==> src/rtl/signed_alu_seq.sv <==
`default_nettype none
// ============================================================================
// Module      : signed_alu_seq
// Description : Handshaked signed ALU. ADD/SUB/CMP finish in one cycle,
//               MUL runs an iterative signed shift-add (one partial product
//               per cycle, MSB partial product subtracted). Optional
//               saturation to the WIDTH-bit signed range, overflow flag and
//               lt/gt/eq compare flags for the accepted operand pair.
// Revision    : 1.0 - initial release
// ============================================================================
module signed_alu_seq #(
    parameter int WIDTH = 8
) (
    input  logic               clk,
    input  logic               rst_n,
    input  logic               in_valid,
    output logic               in_ready,
    input  logic [1:0]         op,
    input  logic               sat,
    input  logic [WIDTH-1:0]   a,
    input  logic [WIDTH-1:0]   b,
    output logic               out_valid,
    input  logic               out_ready,
    output logic [2*WIDTH-1:0] result,
    output logic               ovf,
    output logic               lt,
    output logic               gt,
    output logic               eq
);

    localparam int c_PW = 2 * WIDTH;
    localparam int c_SW = (WIDTH > 2) ? $clog2(WIDTH) : 1;
    localparam logic [c_SW-1:0] c_LAST = c_SW'(WIDTH - 1);

    localparam logic [1:0] c_IDLE = 2'd0;
    localparam logic [1:0] c_BUSY = 2'd1;
    localparam logic [1:0] c_DONE = 2'd2;

    localparam logic [1:0] c_OP_ADD = 2'd0;
    localparam logic [1:0] c_OP_SUB = 2'd1;
    localparam logic [1:0] c_OP_MUL = 2'd2;
    localparam logic [1:0] c_OP_CMP = 2'd3;

    // Largest / smallest WIDTH-bit signed values, sign-extended to 2*WIDTH
    localparam logic [c_PW-1:0] c_MAX_PW = {{(WIDTH+1){1'b0}}, {(WIDTH-1){1'b1}}};
    localparam logic [c_PW-1:0] c_MIN_PW = {{(WIDTH+1){1'b1}}, {(WIDTH-1){1'b0}}};

    logic [1:0]      r_state;
    logic [1:0]      w_state_next;
    logic [c_SW-1:0] r_step;
    logic            r_sat;
    logic [c_PW-1:0] r_mcand;
    logic [WIDTH-1:0] r_mplier;
    logic [c_PW-1:0] r_acc;
    logic [c_PW-1:0] r_result;
    logic            r_ovf;
    logic            r_lt;
    logic            r_gt;
    logic            r_eq;

    logic            w_accept;
    logic [WIDTH:0]  w_ax;
    logic [WIDTH:0]  w_bx;
    logic [WIDTH:0]  w_sum;
    logic            w_as_ovf;
    logic [c_PW-1:0] w_as_res;
    logic [c_PW-1:0] w_addend;
    logic [c_PW-1:0] w_prod;
    logic [WIDTH:0]  w_prod_top;
    logic            w_mul_ovf;
    logic [c_PW-1:0] w_mul_res;

    assign w_accept = in_valid && in_ready;

    // ADD/SUB: exact value in WIDTH+1 bits, then wrap or clamp
    always_comb begin
        w_ax  = {a[WIDTH-1], a};
        w_bx  = {b[WIDTH-1], b};
        w_sum = (op == c_OP_SUB) ? (w_ax - w_bx) : (w_ax + w_bx);
        // Top two bits disagree exactly when the value left the WIDTH-bit range
        w_as_ovf = w_sum[WIDTH] ^ w_sum[WIDTH-1];
        if (w_as_ovf && sat) begin
            w_as_res = w_sum[WIDTH] ? c_MIN_PW : c_MAX_PW;
        end else begin
            w_as_res = {{WIDTH{w_sum[WIDTH-1]}}, w_sum[WIDTH-1:0]};
        end
    end

    // MUL step: add the shifted multiplicand, or subtract it on the MSB step
    // since the multiplier's top bit carries weight -2^(WIDTH-1)
    always_comb begin
        w_addend = '0;
        if (r_mplier[0]) begin
            w_addend = (r_step == c_LAST) ? (~r_mcand + 1'b1) : r_mcand;
        end
        w_prod     = r_acc + w_addend;
        w_prod_top = w_prod[c_PW-1:WIDTH-1];
        // Product fits WIDTH bits only if its upper WIDTH+1 bits are all equal
        w_mul_ovf  = !((&w_prod_top) || (~|w_prod_top));
        if (w_mul_ovf && r_sat) begin
            w_mul_res = w_prod[c_PW-1] ? c_MIN_PW : c_MAX_PW;
        end else begin
            w_mul_res = w_prod;
        end
    end

    // State register
    always_ff @(posedge clk or negedge rst_n) begin
        if (!rst_n) begin
            r_state <= c_IDLE;
        end else begin
            r_state <= w_state_next;
        end
    end

    // Next-state logic
    always_comb begin
        w_state_next = r_state;
        case (r_state)
            c_IDLE: begin
                if (in_valid) begin
                    w_state_next = (op == c_OP_MUL) ? c_BUSY : c_DONE;
                end
            end
            c_BUSY: begin
                if (r_step == c_LAST) begin
                    w_state_next = c_DONE;
                end
            end
            c_DONE: begin
                if (out_ready) begin
                    w_state_next = c_IDLE;
                end
            end
            default: w_state_next = c_IDLE;
        endcase
    end

    // Handshake outputs decoded from state
    always_comb begin
        in_ready  = (r_state == c_IDLE);
        out_valid = (r_state == c_DONE);
    end

    // Datapath: capture on accept, iterate multiply in BUSY, hold in DONE
    always_ff @(posedge clk or negedge rst_n) begin
        if (!rst_n) begin
            r_step   <= '0;
            r_sat    <= 1'b0;
            r_mcand  <= '0;
            r_mplier <= '0;
            r_acc    <= '0;
            r_result <= '0;
            r_ovf    <= 1'b0;
            r_lt     <= 1'b0;
            r_gt     <= 1'b0;
            r_eq     <= 1'b0;
        end else if (w_accept) begin
            r_sat <= sat;
            r_lt  <= ($signed(a) <  $signed(b));
            r_gt  <= ($signed(a) >  $signed(b));
            r_eq  <= (a == b);
            case (op)
                c_OP_ADD, c_OP_SUB: begin
                    r_result <= w_as_res;
                    r_ovf    <= w_as_ovf;
                end
                c_OP_MUL: begin
                    r_mcand  <= {{WIDTH{a[WIDTH-1]}}, a};
                    r_mplier <= b;
                    r_acc    <= '0;
                    r_step   <= '0;
                    r_result <= '0;
                    r_ovf    <= 1'b0;
                end
                c_OP_CMP: begin
                    r_result <= '0;
                    r_ovf    <= 1'b0;
                end
                default: begin
                    r_result <= '0;
                    r_ovf    <= 1'b0;
                end
            endcase
        end else if (r_state == c_BUSY) begin
            r_acc    <= w_prod;
            r_mcand  <= r_mcand << 1;
            r_mplier <= r_mplier >> 1;
            if (r_step == c_LAST) begin
                r_step   <= '0;
                r_result <= w_mul_res;
                r_ovf    <= w_mul_ovf;
            end else begin
                r_step <= r_step + 1'b1;
            end
        end
    end

    assign result = r_result;
    assign ovf    = r_ovf;
    assign lt     = r_lt;
    assign gt     = r_gt;
    assign eq     = r_eq;

endmodule
`default_nettype wire

==> config.mk <==
export PLATFORM = asap7
export DESIGN_NAME = signed_alu_seq
export DESIGN_NICKNAME = d
export VERILOG_FILES = /design/src/rtl/signed_alu_seq.sv
export SDC_FILE = /design/constraint.sdc
export NUM_CORES = 1
export LEC_CHECK = 0
export ABC_AREA = 1
export BUFFER_PORTS_ARGS = -buffer_cell BUFx2_ASAP7_75t_R
export CORE_ASPECT_RATIO = 1.25
export CORE_UTILIZATION = 50
export CORNER = BC
export DETAILED_ROUTE_END_ITERATION = 16
export PLACE_DENSITY = 0.67
export SYNTH_ARGS = -nofsm -noshare
export SYNTH_HDL_FRONTEND = slang
export SYNTH_SLANG_ARGS = --single-unit
export TNS_END_PERCENT = 50
==> constraint.sdc <==
# times in ps, capacitances in fF
create_clock -name clk -period 465 [get_ports clk]
set_input_delay 69.75 -clock clk [delete_from_list [all_inputs] [get_ports clk]]
set_output_delay 69.75 -clock clk [all_outputs]
set_load 3 [all_outputs]
==> results, run 1 <==
- The run finished with clean final reports.
- Clock latency on the worst-skew pair, taken at its later pin, is approximately 49 ps.
- The first global-routing pass estimated around 3300 microns of wire.
- Measured against its own limit, the worst slew margin works out to about a quarter.
- The main flop type after synthesis is DFFASRHQNx1.
- The final routed wire length divided by cell count is just over 2 microns.
- The number of port buffers is 44.
- DFFASRHQNx1 takes more of the synthesized area than any other cell.
- The global placement routability congestion is between 0.5 and 0.6.
- The number of warnings reported in the yosys synthesis log is 1.
- The cell row count is 56.
- The count of boundary I/O pins is 45.
- The number of buffers and inverters on the critical path is 2.
- The static leakage is between 50 and 60 nW.
- The number of violations of the max-capacitance limit is 0.
- The floorplan step set the die height to roughly 17 microns.
- The slowest stage of the critical path belongs to the cell DFFASRHQNx1.
- The synthesized-area fraction occupied by adder cells is between 2 and 3%.
- The number of hold buffers added after CTS is 0.
- Static timing analysis puts the maximum clock frequency at between 2 and 2.5 GHz.
- The largest single stage delay on the critical path is 53 ps.
- For this block, the initial DRC count from the detailed router was 121.
- The area of the core region is about 190 sq um.
- The floorplan step defined a die boundary enclosing 249 sq um.
- The path class of the tightest hold or removal check is in2reg.
- The via count of the first global-routing pass was between 6000 and 7000.
- The net count reported at finish is slightly above 900.
- The share of synthesized area in the top cell type comes to 26.4%.
- The proportion of synthesized chip area in sequential cells is a little over a quarter.
- The number of buffers on the longest clock path is 2.
- The fraction of the cycle the final worst path needs is a little over nine tenths.
- Among cell families on the critical path, the largest total delay comes from simple AND/OR/NAND/NOR gates.
- The most common cell after layout, fill and taps aside is NOR2x1.
- The clock skew after layout is a little under 3 ps.
- The TritonCTS buffer count is 9.
- The post-synthesis cell type count is 35.
- Summing the areas of all xor and xnor instances in the mapped netlist gives 3.73% of the synthesized area.
- The sum of negative setup slack is 0 ps.
- In this run, synthesis produced a sequential element count of 66.
- The H-tree depth is 3.
- The aggregate global routing overflow is 0.
- The number of hold violations in the final report was 0.
- After layout, the design draws a total of between 1.5 and 2 mW.
- In the post-synthesis netlist, the biggest area contributors are DFFASRHQNx1 (26%), NOR2x1 (11%), AOI21x1 (9.5%).
- Summing the areas of all compound-gate instances in the mapped netlist gives roughly 29% of the synthesized area.
- The switching power is slightly below 1 mW.
- The sequential cell fraction of total power is between 20% and 30%.
- The combined global-route utilization of all metal layers is around 10%.
- Once the clock tree was built, the setup fixing pass inserted 0 buffers.
- After synthesis, the share of flip-flops with an asynchronous set or reset is 100%.
- The average cell area after synthesis is approximately 0.12 sq um.
- Of the total power, combinational logic draws around 66%.
- The sort of element at the end of the critical path is a register.
- The internal power is between 0.8 and 0.9 mW.
- For this design the ratio of total power to cell area is between 15000 and 20000 mW/mm^2.
- Final hold analysis gives a worst-case slack of between 30 and 40 ps.
- The routed layout has approximately 7000 vias.
- The startpoint-to-endpoint class of the critical path is reg2reg.
- The total wire length is ~2000 microns.
- The count of antenna diodes in the layout is 0.
- Entering global routing, the biggest net connects between 60 and 70 pins.
- The data arrival time of the worst path is between 400 and 500 ps.
- The residual antenna-violating net count after detailed routing is 0.
- The root buffer cell chosen for the clock tree is BUFx4.
- Relative to the synthesized area, the layout overhead comes to 10.1%.
- The count of endpoints failing setup in the final report is 0.
- The post-synthesis share of cell area spent on and, or, nand and nor gates is 30.3%.
- After detailed routing, the number of vias per cell comes to 7.01.
- The detailed-placement wirelength estimate is roughly 1700 microns.
- The x dimension of the die is 14.3 microns.
- The number of pins exceeding their max-slew limit in the final report is 0.
- Clock-pin slew was measured on the worst setup and hold paths at between 15 and 20 ps.
- The first-pass iteration count of the detailed router is 4.
- The switching portion of total power is about 53%.
- The critical path goes through NOR2x1 > NAND2x1 > NOR2x1 > OAI21x1 > INVx1 > FAx1 > INVx1 > NAND3x1 > AOI21x1 > AOI21x1 > NOR2x1 > OAI21x1 > NAND2x1 > NOR2x1 > NAND2x1 > NOR2x1 > AOI21x1 > OAI21x1 > NAND2x1 > AOI21x1.
- Clock tree synthesis found a total of 66 sinks.
- IR analysis of the VDD net gives a maximum drop of 3670 uV.
- The quantity of gates resized following cts is 0.
- The actual slew at the worst max-slew pin is approximately 240 ps.
- The worst setup path is launched from a register.
- Setup repair after global routing left no endpoint under its margin.
- For this run, design rule violations remaining after detail routing come to 0.
- The maximum fanout along the worst path is 12.
- The part of the total power dissipated in the clock network is 8.9%.
- The worst path in the final design needs a cycle of ~440 ps, including I/O delays and setup.
- After technology mapping, the gate count stands at 777.
- The critical path required time is between 400 and 500 ps.
- TritonCTS built the clock tree.
- For this configuration, the core starts out at a cell density of 51.2%.
- Leaving out fill and tap cells, the most frequent cells in the layout are NOR2x1 (118), INVx1 (114), NAND2x1 (81).
- The dominant cell type by count on the critical path is NOR2x1.
- The largest family of logic cells by synthesized area is simple AND/OR/NAND/NOR gates.
- The mapped cell area is between 90 and 100 sq um.
- The ratio of cells with drive above 1 in the final layout is approximately 18%.
[layer usage]
metal	GRT usage [%]	wire length (microns)	up-vias
M7	0	0	-
M6	0	0	0
M5	2.36	49	0
M4	1.82	123	51
M3	25.1	1200	300
M2	20.1	668	3956
M1	-	-	2664
[synthesized netlist by cell type, drive strengths merged, types with 2 or more instances]
cell and count:
NOR2 122, INV 116, NAND2 88, AOI21 77, DFFASRHQN 66, OAI21 59
AO21 50, BUF 31, NAND3 24, NOR3 20, AND2 19, OA21 18
XOR2 17, AO221 14, FA 11, AND3 9, AO32 9, OA211 8
XNOR2 5, AO22 3, AOI211 2, AOI22 2, MAJ 2
[flip-flops by register name, summed over array words and instances, names as in the netlist]
signal and cells:
r_acc 16, r_mcand 16, result 16, r_mplier 8, r_step 3, r_state 2, eq 1, gt 1
lt 1, ovf 1, r_sat 1
[path summary, 6_finish.rpt]
path,from,to,slack (ps),cells after the start
max in group asynchronous,rst_n,r_mplier[0],347,1
worst min-delay path,out_ready,r_state[1],35,3
worst max register to register,r_step[1],result[8],24,20
worst max-delay path,r_step[1],result[8],24,20
min in group asynchronous,rst_n,r_mcand[15],59,1
worst min register to register,lt,lt,40,1
[tightest hold or removal path: stages]
cell and delay [ps]:
BUFx2 10, INVx1 4, AO32x1 12
[kinds of logic (layout without fill, tap and decap cells)]
group / Yosys count / in the layout
buffers and inverters: 147 / 188
other: 1 / 66
flip-flops: 66 / 66
AND/OR/NAND/NOR: 284 / 284
XOR/XNOR: 22 / 22
AO/OA/AOI/OAI: 244 / 244
adder cells (fa/ha/maj): 13 / 13
[through the flow]
stage	area (sq um)	cells	util, %	setup WS [ps]
final	105	995	56.4	24.1
after global routing	105	995	56.4	1.43
after detailed placement	103	978	55.4	21.1
after CTS	104	994	56.3	20.1
after floorplan	97.8	842	-	56.0
after global placement	103	978	55.4	31.0
[power groups by stage]
stage | logic, mW | registers [mW] | clock network (mW)
after global placement | 1.18 | 0.453 | 0
after global routing | 1.25 | 0.456 | 0.168
final | 1.19 | 0.449 | 0.161
after detailed placement | 1.19 | 0.455 | 0
after CTS | 1.19 | 0.449 | 0.162
after floorplan | 1.08 | 0.414 | 0
[layout make-up]
class / count / area [sq um]
Fill cell: 1076 / 80.8
Multi-Input combinational cell: 563 / 62.3
Sequential cell: 66 / 25.0
Inverter: 116 / 5.10
Timing Repair Buffer: 56 / 4.32
Tap cell: 112 / 3.27
Tie cell: 66 / 2.89
Clock buffer: 11 / 1.27
Clock inverter: 5 / 0.437
No activity file was read; power rests on OpenSTA's default activity.
==> run 2: changes to the inputs <==
- CTS_CLUSTER_DIAMETER: unset -> 20
- PLACE_DENSITY: 0.67 -> unset
- PLACE_DENSITY_LB_ADDON: unset -> 0.05
- clock period: 465 -> 560 ps (I/O delays scaled with it)
==> run 2 against run 1 <==
Net effect: fmax shrank 5.8%; critical path type unchanged; flip-flop and latch count unchanged; non-clock buffer count decreased by 8; highest routed layer unchanged; cell count down 0.90%; clock power down 14%; core utilization is 0.39 points lower; power shrank 17%; global-route usage grew 0.31 points; register-to-register slack better by 68 ps; first-iteration DRC count rose by 50%; via count shrank 0.92%.
==> results, run 2 (same netlist as run 1, synthesis figures left out) <==
- The die extent in y is 17.4 microns (unchanged).
- The count of boundary I/O pins is 45 (unchanged).
- The number of cells on the worst reg-to-reg path is 19 (-5.0%).
- The first-pass GRT wire length is 3400 microns (+3.2%).
- The routed length on M2 is 736 microns (+10%).
- The area of the core region is 185 sq um (unchanged).
- The run finished with clean final reports.
- The net count reported at finish was 904 (-0.88%).
- The DRC violation count after routing came to 0 (unchanged).
- The number of buffers inserted by post-CTS setup repair is 0 (unchanged).
- STA classifies the critical path startpoint as a register.
- The worst-case setup margin in the final layout was 91.8 ps (+67.7 ps).
- The ratio of routed vias to standard cells is 7.01 (about the same).
- The detailed-placement wirelength estimate is 1660 microns (about the same).
- The maximum fanout along the worst path is 14 (+2).
- In the layout the commonest cells are NOR2x1 (118), INVx1 (114), NAND2x1 (81).
- The clock latency at the later pin of the worst-skew pair is 48 ps (about the same).
- The maximum frequency from static timing analysis is 2.14 GHz (-5.8%).
- The count of antenna diodes in the layout is 0 (unchanged).
- The final instance count without filler cells came to 986 (-0.90%).
- The number of buffers on the longest clock path was 2 (unchanged).
- The final cell utilization of the core is 56.0% (-0.39 points).
- The worst hold margin was 39.7 ps (+5.00 ps).
- The number of pins exceeding their max-slew limit in the final report is 0 (unchanged).
- The cell total after placement is 971 (-0.72%).
- The number of violations of the max-capacitance limit is 0 (unchanged).
- The final routed wire length divided by cell count is 2.14 microns (+4.4%).
- The residual antenna-violating net count after detailed routing is 0 (unchanged).
- The initial detailed-routing violation count is 181 (+50%).
- The total wire length is 2110 microns (+3.4%).
- The shortest period the worst path allows was 468 ps (+27.3 ps).
- The most common cell after layout, fill and taps aside is NOR2x1.
- The flop-to-flop setup slack is 92 ps (+68 ps).
- The critical path required time is 594 ps (+94 ps).
- The global placement routability congestion was 0.575 (-1.5%).
- The worst hold path belongs to the class reg2reg.
- The fraction of the cycle the final worst path needs came to 83.6% (-11 points).
- The H-tree depth is 3 (unchanged).
- The number of port buffers is 44 (unchanged).
- The cell area reported after detailed placement is 102 sq um (-0.60%).
- The first-pass iteration count of the detailed router is 3 (-1).
- The worst slew margin relative to its limit was 23.6% (-0.28 points).
- The power consumption came to 1.50 mW (-17%).
- The quantity of gates resized following cts is 0 (unchanged).
- The overall die area was 249 sq um (unchanged).
- The TritonCTS buffer count is 9 (unchanged).
- The destination of the critical timing path is result[13].
- The area growth from synthesis to layout is 9.37%.
- The x dimension of the die is 14.3 microns (unchanged).
- The via count of the routed design is 6907 (-0.92%).
- The clock skew after layout is 3.86 ps (+0.963 ps).
- The cell area power density was 14500 mW/mm^2 (-16%).
- The sort of element at the end of the critical path is a register.
- The number of sinks driven by the clock tree is 66 (unchanged).
- The pin count of the biggest net entering global routing is 67 (unchanged).
- The number of hold violations in the final report came to 0 (unchanged).
- Tracing the worst setup path back leads to its startpoint at r_step[1].
- Setup repair after global routing left no endpoint under its margin.
- The critical path is of the reg2reg type.
- The clock transition at the registers of the reported paths came to 17 ps (about the same).
- The final standard cell area without fillers was 104 sq um (-0.70%).
- The total M4 wirelength after detailed routing came to 98 microns (-20%).
- The static leakage is 53.2 nW (-1.7%).
- The terminus of the critical flop-to-flop path is result[13].
- The maximum resistive drop on vdd is 2920 uV (-20%).
- The CTS tree is built.
- The sum of negative setup slack is 0 ps (unchanged).
- The amount of wire on M3 after detailed routing is 1220 microns (+1.8%).
- The via count of the first global-routing pass was 6759 (+0.69%).
- The minimum setup slack after placement was 99.4 ps (+78.3 ps).
- The effective utilization at floorplan is 51.2% (unchanged).
- The worst register-to-register path begins at r_step[1].
- The data arrival time of the worst path is 502 ps (+27 ps).
- The number of hold buffers added after CTS is 0 (unchanged).
- The actual slew at the worst max-slew pin is 245 ps (+0.895 ps).
- The ratio of cells with drive above 1 in the final layout came to 16.7% (-0.85 points).
- The count of endpoints failing setup in the final report is 0 (unchanged).
- The aggregate global routing overflow came to 0 (unchanged).
- The cell row count was 56 (unchanged).
- The combined global-route utilization of all metal layers is 10.6% (+0.31 points).
- CTS placed an instance of BUFx4 at the clock tree root.
run 2: per-layer routing:
| layer | GRT usage, % | share of wire, % | up-vias |
|---|---|---|---|
| M7 | 0.0685 | 0 | - |
| M6 | 0.0250 | 0 | 0 |
| M5 | 2.62 | 2.7 | 0 |
| M4 | 1.82 | 4.6 | 53 |
| M3 | 25.4 | 58 | 274 |
| M2 | 21.0 | 35 | 3933 |
| M1 | - | - | 2647 |
run 2: area by class of cell:
cell class                      count  area (sq um)
Tie cell                           66          2.89
Sequential cell                    66          25.0
Clock buffer                       14          1.65
Timing Repair Buffer               48          3.56
Fill cell                        1068          81.5
Clock inverter                      1        0.0875
Multi-Input combinational cell    563          62.3
Inverter                          116          5.10
Tap cell                          112          3.27
run 2: power by group:
| group | internal, mW | switching, mW |
|---|---|---|
| clock network | 0.0718 | 0.0665 |
| logic | 0.357 | 0.626 |
| registers | 0.279 | 0.100 |
| total | 0.708 | 0.792 |
run 2: worst min-delay path by stage:
stage                     to  slack, ps  from  cells after the start
after floorplan           lt         38    lt                      1
after global placement    lt         39    lt                      1
after detailed placement  lt         40    lt                      1
after CTS                 lt         40    lt                      1
after global routing      lt         42    lt                      1
final                     lt         40    lt                      1
run 2: critical path, cell delays in order (launching register included):
cell and delay, ps:
DFFASRHQNx1 53, NOR2x1 22, NAND2x1 46, AOI21x1 53
OAI21x1 22, NAND2x1 20, OAI21x1 14, NAND2x2 20
NOR2x1 21, NAND2x1 13, NOR2x1 17, OAI21x1 15
NAND2x1 15, NOR2x1 12, NAND2x1 8, NOR2x1 9
AOI21x1 15, OAI21x1 42, NAND2x1 14, AOI21x1 11
